===== config.mk =====
export PLATFORM = asap7
export DESIGN_NAME = alu_host_driver_flat
export DESIGN_NICKNAME = d
export VERILOG_FILES = /design/src/rtl/alu_host_driver_if.sv /design/src/rtl/alu_host_driver.sv /design/src/flat_wrapper.sv
export SDC_FILE = /design/constraint.sdc
export NUM_CORES = 1
export LEC_CHECK = 0
export BUFFER_PORTS_ARGS = -buffer_cell BUFx3_ASAP7_75t_R
export CAP_MARGIN = 25
export CORE_ASPECT_RATIO = 1.4
export CORE_MARGIN = 1
export CORE_UTILIZATION = 51
export CORNER = BC
export CTS_BUF_LIST = BUFx16f_ASAP7_75t_R
export DETAILED_ROUTE_END_ITERATION = 7
export PLACE_DENSITY = 0.81
export REMOVE_ABC_BUFFERS = 1
export SLEW_MARGIN = 0
export SYNTH_ARGS = -nofsm -noshare
export SYNTH_HDL_FRONTEND = slang
export SYNTH_SLANG_ARGS = --single-unit

===== constraint.sdc =====
# times in ps, capacitances in fF
create_clock -name clk -period 180 [get_ports clk]
set_input_delay 36 -clock clk [delete_from_list [all_inputs] [get_ports clk]]
set_output_delay 36 -clock clk [all_outputs]
set_load 1 [all_outputs]

===== src/rtl/alu_host_driver_if.sv =====
// -----------------------------------------------------------------------------
// alu_host_driver_if
//   Groups the request port, response port and ALU pin bus of alu_host_driver.
//
//   Request  : req_valid/req_ready handshake, req_a/req_b (4b), req_op (3b)
//   Response : rsp_valid/rsp_ready handshake, rsp_result (8b)
//   ALU pins : alu_ui (to ui_in), alu_uio (to uio_in), alu_ena (to ena),
//              alu_uo (from uo_out)
//
//   slave  : the driver block (accepts requests, drives the ALU pins)
//   master : the environment (issues requests, consumes responses, and
//            provides the ALU's uo_out)
// -----------------------------------------------------------------------------
interface alu_host_driver_if;
    logic       req_valid;
    logic       req_ready;
    logic [3:0] req_a;
    logic [3:0] req_b;
    logic [2:0] req_op;
    logic       rsp_valid;
    logic       rsp_ready;
    logic [7:0] rsp_result;
    logic [7:0] alu_ui;
    logic [7:0] alu_uio;
    logic       alu_ena;
    logic [7:0] alu_uo;

    modport slave (
        input  req_valid, req_a, req_b, req_op, rsp_ready, alu_uo,
        output req_ready, rsp_valid, rsp_result, alu_ui, alu_uio, alu_ena
    );

    modport master (
        output req_valid, req_a, req_b, req_op, rsp_ready, alu_uo,
        input  req_ready, rsp_valid, rsp_result, alu_ui, alu_uio, alu_ena
    );
endinterface


===== src/rtl/alu_host_driver.sv =====
// -----------------------------------------------------------------------------
// alu_host_driver
//   Host-side sequencer for the 8-bit ALU tile. A request (A, B, op) accepted
//   on the valid/ready request port is driven onto the ALU pins, held for
//   LATENCY+1 cycles with alu_ena high, then uo_out is captured and returned
//   on the valid/ready response port.
//
//   Parameters:
//     LATENCY   : cycles from the first drive cycle to the cycle whose closing
//                 edge samples alu_uo (0..15)
//   Ports:
//     clk       : rising-edge clock
//     rst       : synchronous active-high reset
//     bus       : request/response handshakes and ALU pin bus (slave side)
//     txn_count : completed response handshakes, 8-bit wrapping
// -----------------------------------------------------------------------------
module alu_host_driver #(
    parameter int unsigned LATENCY = 2
) (
    input  logic               clk,
    input  logic               rst,
    alu_host_driver_if.slave   bus,
    output logic [7:0]         txn_count
);

    localparam logic [3:0] LAT = 4'(LATENCY);

    typedef enum logic [1:0] {
        S_IDLE  = 2'd0,
        S_DRIVE = 2'd1,
        S_WAIT  = 2'd2,
        S_RESP  = 2'd3
    } state_t;

    state_t     state_q,  state_d;
    logic [3:0] a_q,      a_d;
    logic [3:0] b_q,      b_d;
    logic [2:0] op_q,     op_d;
    logic [3:0] cnt_q,    cnt_d;
    logic [7:0] result_q, result_d;
    logic [7:0] txn_q,    txn_d;

    always_ff @(posedge clk) begin
        if (rst) begin
            state_q  <= S_IDLE;
            a_q      <= 4'd0;
            b_q      <= 4'd0;
            op_q     <= 3'd0;
            cnt_q    <= 4'd0;
            result_q <= 8'd0;
            txn_q    <= 8'd0;
        end else begin
            state_q  <= state_d;
            a_q      <= a_d;
            b_q      <= b_d;
            op_q     <= op_d;
            cnt_q    <= cnt_d;
            result_q <= result_d;
            txn_q    <= txn_d;
        end
    end

    always_comb begin
        state_d  = state_q;
        a_d      = a_q;
        b_d      = b_q;
        op_d     = op_q;
        cnt_d    = cnt_q;
        result_d = result_q;
        txn_d    = txn_q;

        case (state_q)
            S_IDLE: begin
                if (bus.req_valid) begin
                    a_d     = bus.req_a;
                    b_d     = bus.req_b;
                    op_d    = bus.req_op;
                    state_d = S_DRIVE;
                end
            end
            S_DRIVE: begin
                cnt_d = LAT;
                if (LATENCY == 0) begin
                    // Zero-latency ALU: its output already reflects this
                    // cycle's operands.
                    result_d = bus.alu_uo;
                    state_d  = S_RESP;
                end else begin
                    state_d = S_WAIT;
                end
            end
            S_WAIT: begin
                cnt_d = cnt_q - 4'd1;
                // <= rather than == so a corrupted zero count cannot trap
                // the sequencer in WAIT for 16 cycles.
                if (cnt_q <= 4'd1) begin
                    result_d = bus.alu_uo;
                    state_d  = S_RESP;
                end
            end
            S_RESP: begin
                if (bus.rsp_ready) begin
                    txn_d   = txn_q + 8'd1;
                    state_d = S_IDLE;
                end
            end
            default: begin
                state_d = S_IDLE;
            end
        endcase
    end

    // Handshake outputs decode the state register only, so there is no
    // combinational path from req_valid or rsp_ready.
    assign bus.req_ready  = (state_q == S_IDLE);
    assign bus.rsp_valid  = (state_q == S_RESP);
    assign bus.rsp_result = result_q;

    // Operand bus keeps the last accepted operands; alu_ena qualifies them.
    assign bus.alu_ui  = {b_q, a_q};
    assign bus.alu_uio = {5'd0, op_q};
    assign bus.alu_ena = (state_q == S_DRIVE) || (state_q == S_WAIT);

    assign txn_count = txn_q;

endmodule


===== src/flat_wrapper.sv =====
// flat-port wrapper written by rule: the top's interface ports become plain ports
module alu_host_driver_flat 
#(
    parameter int unsigned LATENCY = 2
)
  (clk, rst, txn_count, bus_req_valid, bus_req_a, bus_req_b, bus_req_op, bus_rsp_ready, bus_alu_uo, bus_req_ready, bus_rsp_valid, bus_rsp_result, bus_alu_ui, bus_alu_uio, bus_alu_ena);
  alu_host_driver_if bus_i ();
  input  logic clk;
  input  logic rst;
  output logic [7:0] txn_count;
  input wire logic [$bits(bus_i.req_valid)-1:0] bus_req_valid;
  input wire logic [$bits(bus_i.req_a)-1:0] bus_req_a;
  input wire logic [$bits(bus_i.req_b)-1:0] bus_req_b;
  input wire logic [$bits(bus_i.req_op)-1:0] bus_req_op;
  input wire logic [$bits(bus_i.rsp_ready)-1:0] bus_rsp_ready;
  input wire logic [$bits(bus_i.alu_uo)-1:0] bus_alu_uo;
  output wire logic [$bits(bus_i.req_ready)-1:0] bus_req_ready;
  output wire logic [$bits(bus_i.rsp_valid)-1:0] bus_rsp_valid;
  output wire logic [$bits(bus_i.rsp_result)-1:0] bus_rsp_result;
  output wire logic [$bits(bus_i.alu_ui)-1:0] bus_alu_ui;
  output wire logic [$bits(bus_i.alu_uio)-1:0] bus_alu_uio;
  output wire logic [$bits(bus_i.alu_ena)-1:0] bus_alu_ena;
  assign bus_i.req_valid = bus_req_valid;
  assign bus_i.req_a = bus_req_a;
  assign bus_i.req_b = bus_req_b;
  assign bus_i.req_op = bus_req_op;
  assign bus_i.rsp_ready = bus_rsp_ready;
  assign bus_i.alu_uo = bus_alu_uo;
  assign bus_req_ready = bus_i.req_ready;
  assign bus_rsp_valid = bus_i.rsp_valid;
  assign bus_rsp_result = bus_i.rsp_result;
  assign bus_alu_ui = bus_i.alu_ui;
  assign bus_alu_uio = bus_i.alu_uio;
  assign bus_alu_ena = bus_i.alu_ena;
  alu_host_driver #(.LATENCY(LATENCY)) u_core (.clk(clk), .rst(rst), .bus(bus_i), .txn_count(txn_count));
endmodule

==> Yosys cells after proc, flatten, opt, wreduce, memory -nomap -nowiden <==
Index checks and enable logic that the tools add are counted.
Widths: inputs -> output; s select.
{ "classes": {"add_sub_neg": 2, "n_lt_le_gt_ge": 1, "n_mux": 5, "reduce_logical": 7, "n_eq_ne": 6} }
{ "ops": {"columns": ["cell", "count"], "rows": [
  ["$add 8x1->8 const B", 1],
  ["$pmux 2 s4", 1],
  ["$pmux 4 s2", 1],
  ["$mux 2", 3],
  ["$reduce_and 2->1", 3],
  ["$eq 2x2->1 const B", 2],
  ["$le 4x1->1 const B", 1],
  ["$ne 2x2->1 const B", 2],
  ["$sub 4x1->4 const B", 1],
  ["$reduce_and 3->1", 1],
  ["$eq 2x1->1 const B", 1],
  ["$logic_not 2->1", 1],
  ["$ne 2x1->1 const B", 1],
  ["$reduce_bool 2->1", 1],
  ["$logic_or 1x1->1", 1]
]} }
{ "word_totals": {"out_inout_bits": 35, "inputBits": 23, "ff_bits": 33} }

==> Longest topological paths before layout <==
Gate-level depths: netlist of the first run.
{ "depth": {"ltp_word": 3, "depth_mapped": 6} }

==> Least setup slack after synthesis of the first run <==
No wires, ideal clock.
{ "synth_path": {"kind": "reg2reg", "startpoint": "register u_core.state_q[0]", "endpoint": "register u_core.result_q[5], in the netlist u_core.bus.rsp_result[5]", "synth_period_minus_slack_ps": 164.4, "arrival_ps": 149.2, "path_stages_with_launch": 7, "path_buffers": 2, "setup_time_ps": 15.2, "path_slack_ps": 15.6, "cell_sequence": "DFFHQNx1 -> INVx1 -> OR5x1 -> BUFx6f -> BUFx6f -> NAND2x1 -> OA211x2"} }
{ "synth_between": {"elab_chain_len": 2} }
{ "synth_lines": {"columns": ["element", "line_no", "source"], "rows": [
  ["start, declared", "alu_host_driver.sv:35", "state_t state_q, state_d;"],
  ["start signal, assigned", "alu_host_driver.sv:53", "state_q <= state_d;"],
  ["$eq 2x2->1", "alu_host_driver.sv:72", "case (state_q)"],
  ["$reduce_and 2->1 (no source line)", null, null],
  ["end signal, assigned", "alu_host_driver.sv:58", "result_q <= result_d;"],
  ["end, declared", "alu_host_driver.sv:40", "logic [7:0] result_q, result_d;"]
]} }
Every way passes these cells.
A chain may end at the register's enable or synchronous reset.

==> Worst setup path after layout of the first run <==
{ "layout_path": {"startpoint": "register u_core.state_q[0]", "endpoint": "output port bus_rsp_valid"} }
{ "layout_between": {"elab_chain_len": 1} }
{ "layout_lines": {"columns": ["element", "line_no", "source"], "rows": [
  ["$eq 2x2->1", "alu_host_driver.sv:116", "assign bus.rsp_valid = (state_q == S_RESP);"],
  ["end, declared", "flat_wrapper.sv:18", "output wire logic [$bits(bus_i.rsp_valid)-1:0] bus_rsp_valid;"]
]} }
Every way passes these cells.

==> impl_results.md, run 1 <==
- RePlAce Congestion: 0.527
- Mapped Cells: 177
- Share of cells above drive strength 1: 0.443
- Largest family of logic cells by synthesized area: compound AO/OA/AOI/OAI gates
- WL final: 448 um
- Area delta synth->final: 35.6%
- Max-Cap Viols: 0
- Diode count: 0
- Simple-gate portion of the synthesized area: 0.169
- GRT Total Usage: 0.0747
- Post-Route Setup TNS: 0 ps
- Busiest metal layer after global routing: M3
- Seq pwr share: 0.360
- Synth cell count leaders: INVx1 (35), DFFHQNx1 (33), OA211x2 (23)
- Via count: 1728
- Power share of the combinational group: 0.248
- Max VDD drop: 16600 uV
- Synth area leader: DFFHQNx1
- TritonCTS clock tree: done
- Grt M4 use: 0.0349
- Crit-path slowest cell: DFFHQNx1
- Cell repeated most along the worst path: BUFx3
- DIE WIDTH: 7.58 um
- Yosys top cell area share: 0.433
- Final setup fails: 0
- Die span in y: 9.81 um
- Post-CTS Hold Buffers: 0
- Largest delay share family, worst path: buffers and inverters
- Measured slew at the worst slew-check pin: 55.5 ps
- Clock root cell: BUFx16f
- Max incr delay on CP: 45 ps
- Internal power: 0.000729 W
- Worst Setup Start Kind: flip-flop
- Critical path type: reg -> out
- Arrival @ worst endpoint: 139 ps
- Post-synth ARST share: 0
- Clock share of power: 0.392
- Total CTS buffers: 5
- Net Sw Frac: 0.253
- Layout fillers: 211
- IO Port Bufs: 52
- Starting density of the core: 0.533
- Dpl cells: 285
- Sw Pwr: 0.000247 W
- FF+latch count, synth: 33
- Post-synth cell types: 26
- Hold WC Path Type: in -> reg
- Drt wl/cell: 1.53 um
- Synth Cell Area: 22.2 um^2
- DRC viols: 0
- Adder-cell share of the synthesized area: 0
- Ys flop type: DFFHQNx1
- Worst relative slew slack: 0.827
- Clk sinks: 33
- DR iter-0 viols: 56
- Sequential fraction of the synthesis area: 0.433
- Post-Layout Cell Count: 293
- GR M3 Demand/Resource: 0.152
- Final Max Slew Viols: 0
- RSZ-0062 raised after global routing: no
- Outcome: completed
- Vias in the first global route: 1634
- Post-route clock period utilization: 0.971
- Dpl hpwl: 333 um
- Compound-gate portion of the synthesized area: 0.238
- CTS Buffer Depth: 2
- Drt pass-1 iters: 2
- Fmax: 5720 MHz
- Largest net degree at the start of global routing: 22
- Clk pin slew, worst setup/hold paths: 8 ps
- First-pass GRT wire length: 732 um
- Fin crit period: 175 ps
- Total grt overflow: 0
- Crit path capture type: output port
- Avg Synthesized Cell Area: 0.125 um^2
- # H-tree levels: 2
- CP max FO: 5
- Most frequent cell after synthesis: INVx1
- Row cnt: 28
- Die area: 74.3 um^2
- Worst path cell trace: BUFx3 -> NOR2x1 -> BUFx3 -> BUFx3
- Io pins: 58
- Vias/cell: 5.90
- Worst path bufs/invs: 3
- Core Area: 41.6 um^2
- Final-stage net count: 259
- Worst clock skew: 1.63 ps
- Synth top area cells: DFFHQNx1 (43%), OA211x2 (12%), AO21x1 (7.1%), INVx1 (6.9%), NAND2x1 (4.7%)
- Power per cell area: 32400 nW/um^2
- Final Hold Viols: 0
- Clock latency on the worst-skew pair: 31 ps
- Xor/xnor share of the synthesized area: 0.0289
- ANT nets after route: 0
- Global-route track usage on M2: 0.148
- Synth warnings: 1
- Leakage: 19.5 nW
- Critical path required time: 144 ps
==> through the flow <==
step	cell area [um^2]	hold slack, ps	util	total power [W]	worst slack (ps)
CTS	30.0	15.5	0.722	0.000977	0.472
global route	30.1	15.2	0.723	0.000998	1.16
detailed placement	28.2	47.7	0.678	0.000597	15.0
global placement	28.2	47.3	0.678	0.000596	16.5
finish	30.1	15.2	0.723	0.000977	5.25
floorplan	21.1	31.3	-	0.000509	-18.9
==> worst paths after layout <==
check / startpoint / to / slack, ps / depth (start not counted)
setup / recovery: u_core.state_q[0] / bus_rsp_valid / 5 / 4
hold / removal: rst / u_core.cnt_q[1] / 15 / 2
hold reg to reg: u_core.txn_count[7] / u_core.txn_count[7] / 50 / 3
setup reg to reg: u_core.state_q[0] / u_core.bus.rsp_result[0] / 18 / 5
==> flip-flops by register name, indices dropped and copies added, names as in the netlist <==
register / count
u_core.txn_count: 8
u_core.cnt_q: 4
u_core.bus.rsp_result: 8
u_core.a_q: 4
u_core.op_q: 3
u_core.b_q: 4
u_core.state_q: 2
==> layout make-up <==
class | count | area [um^2] | share of cell area
clock buffer | 5 | 1.60 | 0.0533
tie | 5 | 0.219 | 0.00726
sequential | 33 | 9.62 | 0.320
timing repair buffer | 63 | 5.57 | 0.185
inverter | 35 | 1.53 | 0.0508
clock inverter | 3 | 0.175 | 0.00581
multi-input combinational | 93 | 9.75 | 0.324
tap | 56 | 1.63 | 0.0542
==> what timing repair did <==
| action | 4_1_cts | 5_1_grt |
|---|---|---|
| setup endpoints to repair | 1 | 1 |
| setup buffers | 1 | 0 |
| resized for setup | 1 | 1 |
| hold endpoints to repair | 0 | 0 |
==> cell usage in the layout (no fill, tap or decap), types with 5 or more instances in the layout <==
cell	netlist	final
INVx1	35	36
NAND2x1	12	12
AND3x1	7	7
OA211x2	23	23
AO21x1	18	18
DFFHQNx1	33	33
BUFx16f	0	5
TIELOx1	1	5
BUFx3	0	62
==> per-layer routing <==
layer / wire length [um] / part of all wire
M7: 0 / 0
M6: 0 / 0
M5: 19 / 0.042
M4: 40 / 0.089
M3: 225 / 0.50
M2: 163 / 0.36
==> cell families after synthesis <==
family / Yosys count
buffers and inverters: 50
XOR/XNOR: 4
AND/OR/NAND/NOR: 40
flip-flops: 33
other: 1
AO/OA/AOI/OAI: 49
==> power by group through the flow <==
stage	Clock, W	Sequential, W	Combinational (W)
2_1_floorplan	0	0.000364	0.000145
3_3_place_gp	0	0.000357	0.000239
3_5_place_dp	0	0.000357	0.000240
4_1_cts	0.000384	0.000351	0.000242
5_1_grt	0.000392	0.000353	0.000253
6_report	0.000383	0.000351	0.000242
Power figures use the tool's default switching activity.
==> inputs of run 2 (changes only) <==
--- a/config.mk
+++ b/config.mk
@@ -8,7 +8,7 @@
 export BUFFER_PORTS_ARGS = -buffer_cell BUFx3_ASAP7_75t_R
 export CAP_MARGIN = 25
 export CORE_ASPECT_RATIO = 1.4
-export CORE_MARGIN = 1
+export CORE_MARGIN = 1.5
 export CORE_UTILIZATION = 51
 export CORNER = BC
 export CTS_BUF_LIST = BUFx16f_ASAP7_75t_R
==> run 2 against run 1 <==
  * Maximum frequency up 0.56%
  * Final area up 0.34%
  * Power fell by 0.23%
  * Critical path depth decreased by 1
  * Clock skew is 0.37 ps higher
  * Register-to-register slack about the same
  * Sequential power is essentially flat
  * Critical endpoint is now bus_alu_ena
  * Largest cell class unchanged
  * Largest power group unchanged
==> impl_results.md, run 2 (same netlist as run 1, synthesis figures left out) <==
- DIE WIDTH: 8.58 um
- Io pins: 58
- Crit path capture type: output port
- Post-route clock period utilization: 0.965
- Max incr delay on CP: 48 ps
- Final Max Slew Viols: 0
- Worst path cell trace: BUFx3 -> XOR2x2 -> BUFx3
- Final setup fails: 0
- Grt M4 use: 0.0308
- Area delta synth->final: 36.0%
- CP max FO: 5
- Final hold slack: 15.7 ps
- GR M3 Demand/Resource: 0.119
- Arrival @ worst endpoint: 138 ps
- Busiest metal layer after global routing: M2
- ANT nets after route: 0
- Core Area: 42.0 um^2
- Dpl cells: 284
- Clock latency on the worst-skew pair: 31 ps
- Final Util: 0.718
- M4 Wirelength: 53 um
- Via count: 1703
- Max VDD drop: 21300 uV
- Share of cells above drive strength 1: 0.450
- Clk sinks: 33
- DR iter-0 viols: 45
- Worst clock skew: 2.00 ps
- Post-CTS Hold Buffers: 0
- Outcome: completed
- IO Port Bufs: 52
- Crit-path slowest cell: DFFHQNx2
- Fin crit period: 174 ps
- Final Hold Viols: 0
- # H-tree levels: 2
- Worst Setup Start Kind: flip-flop
- Vias in the first global route: 1589
- WL M2: 165 um
- Starting density of the core: 0.528
- Worst relative slew slack: 0.837
- Power per cell area: 32300 nW/um^2
- Final-stage net count: 260
- Critical path required time: 144 ps
- Commonest non-fill, non-tap cell in the layout: BUFx3
- Largest net degree at the start of global routing: 17
- Cell Area, Placed: 28.1 um^2
- M3 WL: 212 um
- Row cnt: 28
- Cell repeated most along the worst path: BUFx3
- Global-route track usage on M2: 0.123
- Clk pin slew, worst setup/hold paths: 8 ps
- Total grt overflow: 0
- Die area: 92.7 um^2
- CTS Buffer Depth: 2
- Post-Layout Cell Count: 294
- Drt pass-1 iters: 4
- Total CTS buffers: 5
- Measured slew at the worst slew-check pin: 52.1 ps
- Worst reg2reg setup slack: 17 ps
- Critical path type: reg -> out
- Final std cell area, no fill: 30.2 um^2
- Max-Cap Viols: 0
- Vias/cell: 5.79
- Hold WC Path Type: in -> reg
- DRC viols: 0
- Clock root cell: BUFx16f
- GRT Total Usage: 0.0615
- TritonCTS clock tree: done
- Leakage: 19.6 nW
- RSZ-0062 raised after global routing: no
- RePlAce Congestion: 0.554
- WL final: 459 um
- Die span in y: 10.8 um
- Final Power: 0.000974 W
- Drt wl/cell: 1.56 um
- First-pass GRT wire length: 731 um
- Dpl hpwl: 362 um
- Diode count: 0
- Commonest non-fill, non-tap cells in the layout: BUFx3 (63), INVx1 (36), DFFHQNx1 (32), OA211x2 (23), AO21x1 (18)
- Fmax: 5750 MHz
[run 2: changes by cell type in the layout (fill, tap and decap cells not counted)]
cell / before / now
BUFx3: 62 / 63
DFFHQNx1: 33 / 32
DFFHQNx2: 0 / 1
[run 2: timing repair]
action / in CTS / in global routing
endpoints found under the setup margin: 2 / 2
resized for setup: 1 / 1
setup buffers: 0 / 2
[run 2: final timing paths]
kind,startpoint,end,cells after the start
worst max-delay path,u_core.state_q[1],bus_alu_ena,3
worst min-delay path,rst,u_core.cnt_q[1],2
worst max register to register,u_core.state_q[1],u_core.txn_count[7],4
worst min register to register,u_core.txn_count[7],u_core.txn_count[7],3
[run 2: where the power goes]
group | switching, W | leakage (nW) | internal [W]
logic | 0.000103 | 12.5 | 0.000141
registers | 0.0000193 | 5.41 | 0.000333
clock network | 0.000120 | 1.73 | 0.000258
[run 2: cell type report]
cell class              instances  area (um^2)
fillers                       225         11.8
well taps                      56         1.63
repair buffers                 64         5.66
clock inverters                 3        0.175
multi-input cells              93         9.75
inverters                      35         1.53
tie cells                       5        0.219
clock buffers                   5         1.60
flip-flops and latches         33         9.64
[run 2: per-layer routing]
layer,vias to the layer above,part of all wire
M7,-,0
M6,0,0
M5,0,0.061
M4,34,0.12
M3,126,0.46
M2,840,0.36
M1,703,-
[run 2: worst max-delay path: cells and delay by family, from the launching register on]
family,cells,cell delay (ps)
buffers and inverters,2,33
xor gates and xnor gates,1,25
DFF,1,48
[run 2: stage by stage]
stage | setup WS (ps) | setup TNS [ps]
final | 6.23 | 0
after global routing | 1.79 | 0
after CTS | -0.965 | -1.17
after detailed placement | 11.2 | 0
after global placement | 14.2 | 0
after floorplan | -18.9 | -151
==> inputs of run 3 (changes only) <==
==> constraint.sdc (replaced) <==
# times in ps, capacitances in fF
create_clock -name clk -period 180 [get_ports clk]
set_input_delay 18 -clock clk [delete_from_list [all_inputs] [get_ports clk]]
set_output_delay 18 -clock clk [all_outputs]
set_load 1 [all_outputs]
==> run 3 against run 2 <==
  * Clock power about the same
  * Global-route usage increased by 0.25 points
  * Worst setup slack improved by 7.1 ps
  * Worst hold slack got worse by 9.8 ps
  * First-iteration DRC count increased by 31%
  * Via count increased by 2.5%
  * Core utilization decreased by 0.069 points
  * Clock-buffer cell count unchanged
  * Critical path depth increased by 1
==> impl_results.md, run 3 (same netlist as run 1, synthesis figures left out) <==
- Outcome: completed
- Die span in y: 10.8 um
- Worst Setup Start Kind: flip-flop
- # H-tree levels: 2
- Worst reg2reg setup slack: 13 ps
- Depth of the worst hold-timing path: 2
- M4 Wirelength: 54 um
- Max VDD drop: 16400 uV
- Diode count: 0
- Worst clock skew: 2.38 ps
- Arrival @ worst endpoint: 188 ps
- Worst relative slew slack: 0.800
- Drt pass-1 iters: 2
- Final Hold Viols: 0
- Power per cell area: 32200 nW/um^2
- Gates resized, CTS repair: 0
- First-pass GRT wire length: 759 um
- Fin crit period: 167 ps
- Worst path bufs/invs: 1
- Max incr delay on CP: 40 ps
- Max-Cap Viols: 0
- Core Area: 42.0 um^2
- Post-CTS Hold Buffers: 2
- Largest net degree at the start of global routing: 17
- Worst path cell trace: BUFx3 -> AND2x2 -> NAND2x1 -> OA211x2
- Drt wl/cell: 1.62 um
- CTS Buffer Depth: 2
- Final-stage net count: 261
- Hold path startpoint: bus_req_op[1]
- Commonest non-fill, non-tap cells in the layout: BUFx3 (62), INVx1 (36), DFFHQNx1 (33), OA211x2 (23), AO21x1 (18)
- Leakage: 19.4 nW
- Setup Fix Bufs, Post-CTS: 0
- ANT nets after route: 0
- RR Endpoint: u_core.b_q[2]
- Pre-CTS setup slack: 12.7 ps
- Final hold slack: 5.95 ps
- Io pins: 58
- R2r startpoint: u_core.state_q[0]
- DR iter-0 viols: 59
- Clk pin slew, worst setup/hold paths: 8 ps
- Clock root cell: BUFx16f
- DRC viols: 0
- Fmax: 6000 MHz
- Crit path capture type: flip-flop
- CP max FO: 15
- Commonest non-fill, non-tap cell in the layout: BUFx3
- Via count: 1746
- Final WS setup: 13.4 ps
- TritonCTS clock tree: done
- Vias/cell: 5.92
- Worst r2r path cells: 4
- Final Max Slew Viols: 0
- Share of cells above drive strength 1: 0.448
- DIE WIDTH: 8.58 um
- Critical path origin: u_core.state_q[0]
- Area delta synth->final: 35.9%
- RSZ-0062 raised after global routing: no
- Largest delay share family, worst path: simple AND/OR/NAND/NOR gates
- Clk sinks: 33
- WL M2: 173 um
- RePlAce Congestion: 0.547
- Critical path required time: 201 ps
- IO Port Bufs: 52
- GRT Total Usage: 0.0640
- Post-route clock period utilization: 0.926
- Final setup fails: 0
- Total CTS buffers: 5
- Starting density of the core: 0.528
- Die area: 92.7 um^2
- Vias in the first global route: 1671
- Row cnt: 28
- Final std cell area, no fill: 30.2 um^2
- Cell Area, Placed: 28.3 um^2
- Total grt overflow: 0
- Hold WC Path Type: in -> reg
- M3 WL: 222 um
- WL final: 479 um
- Critical path type: reg -> reg
- Hold Path End: u_core.op_q[1]
- Clock latency on the worst-skew pair: 32 ps
- Measured slew at the worst slew-check pin: 63.9 ps
- Dpl hpwl: 368 um
- Crit-path slowest cell: DFFHQNx1
==> run 3: cell type report <==
cell class,count,area (um^2)
inverters,35,1.53
fillers,216,11.9
repair buffers,65,5.72
clock buffers,5,1.60
tie cells,5,0.219
multi-input cells,93,9.70
flip-flops and latches,33,9.62
well taps,56,1.63
clock inverters,3,0.160
==> run 3: how the worst max path moves through the flow <==
stage | endpoint | slack (ps) | cells past startpoint
final | u_core.b_q[2] | 13 | 4
after global routing | u_core.a_q[3] | 9 | 4
after CTS | u_core.b_q[2] | 16 | 4
after detailed placement | u_core.b_q[0] | 13 | 4
after global placement | u_core.op_q[1] | 16 | 4
after floorplan | u_core.bus.rsp_result[0] | -19 | 4
==> run 3: through the flow <==
step,power (W),instances,utilization,setup TNS [ps]
after global placement,0.000596,285,0.672,0
after CTS,0.000976,295,0.718,0
after detailed placement,0.000598,285,0.672,0
final,0.000972,295,0.718,0
after floorplan,0.000509,166,-,-151
after global routing,0.000996,295,0.718,0
==> run 3: worst reg2reg max path: stages (launching register included) <==
cell,delay (ps)
DFFHQNx1,40
BUFx3,21
AND2x2,30
NAND2x1,36
OA211x2,28
==> run 3: power by group <==
part           internal [W]  switching [W]
combinational      0.000139       0.000103
clock              0.000257       0.000121
sequential         0.000332      0.0000201
total              0.000728       0.000244
==> run 3: routing by layer <==
layer  GRT usage  share of wire  vias to the layer above
M7             0              0                        -
M6             0              0                        0
M5        0.0268          0.061                        0
M4        0.0338           0.11                       34
M3         0.129           0.46                      115
M2         0.122           0.36                      892
M1             -              -                      705
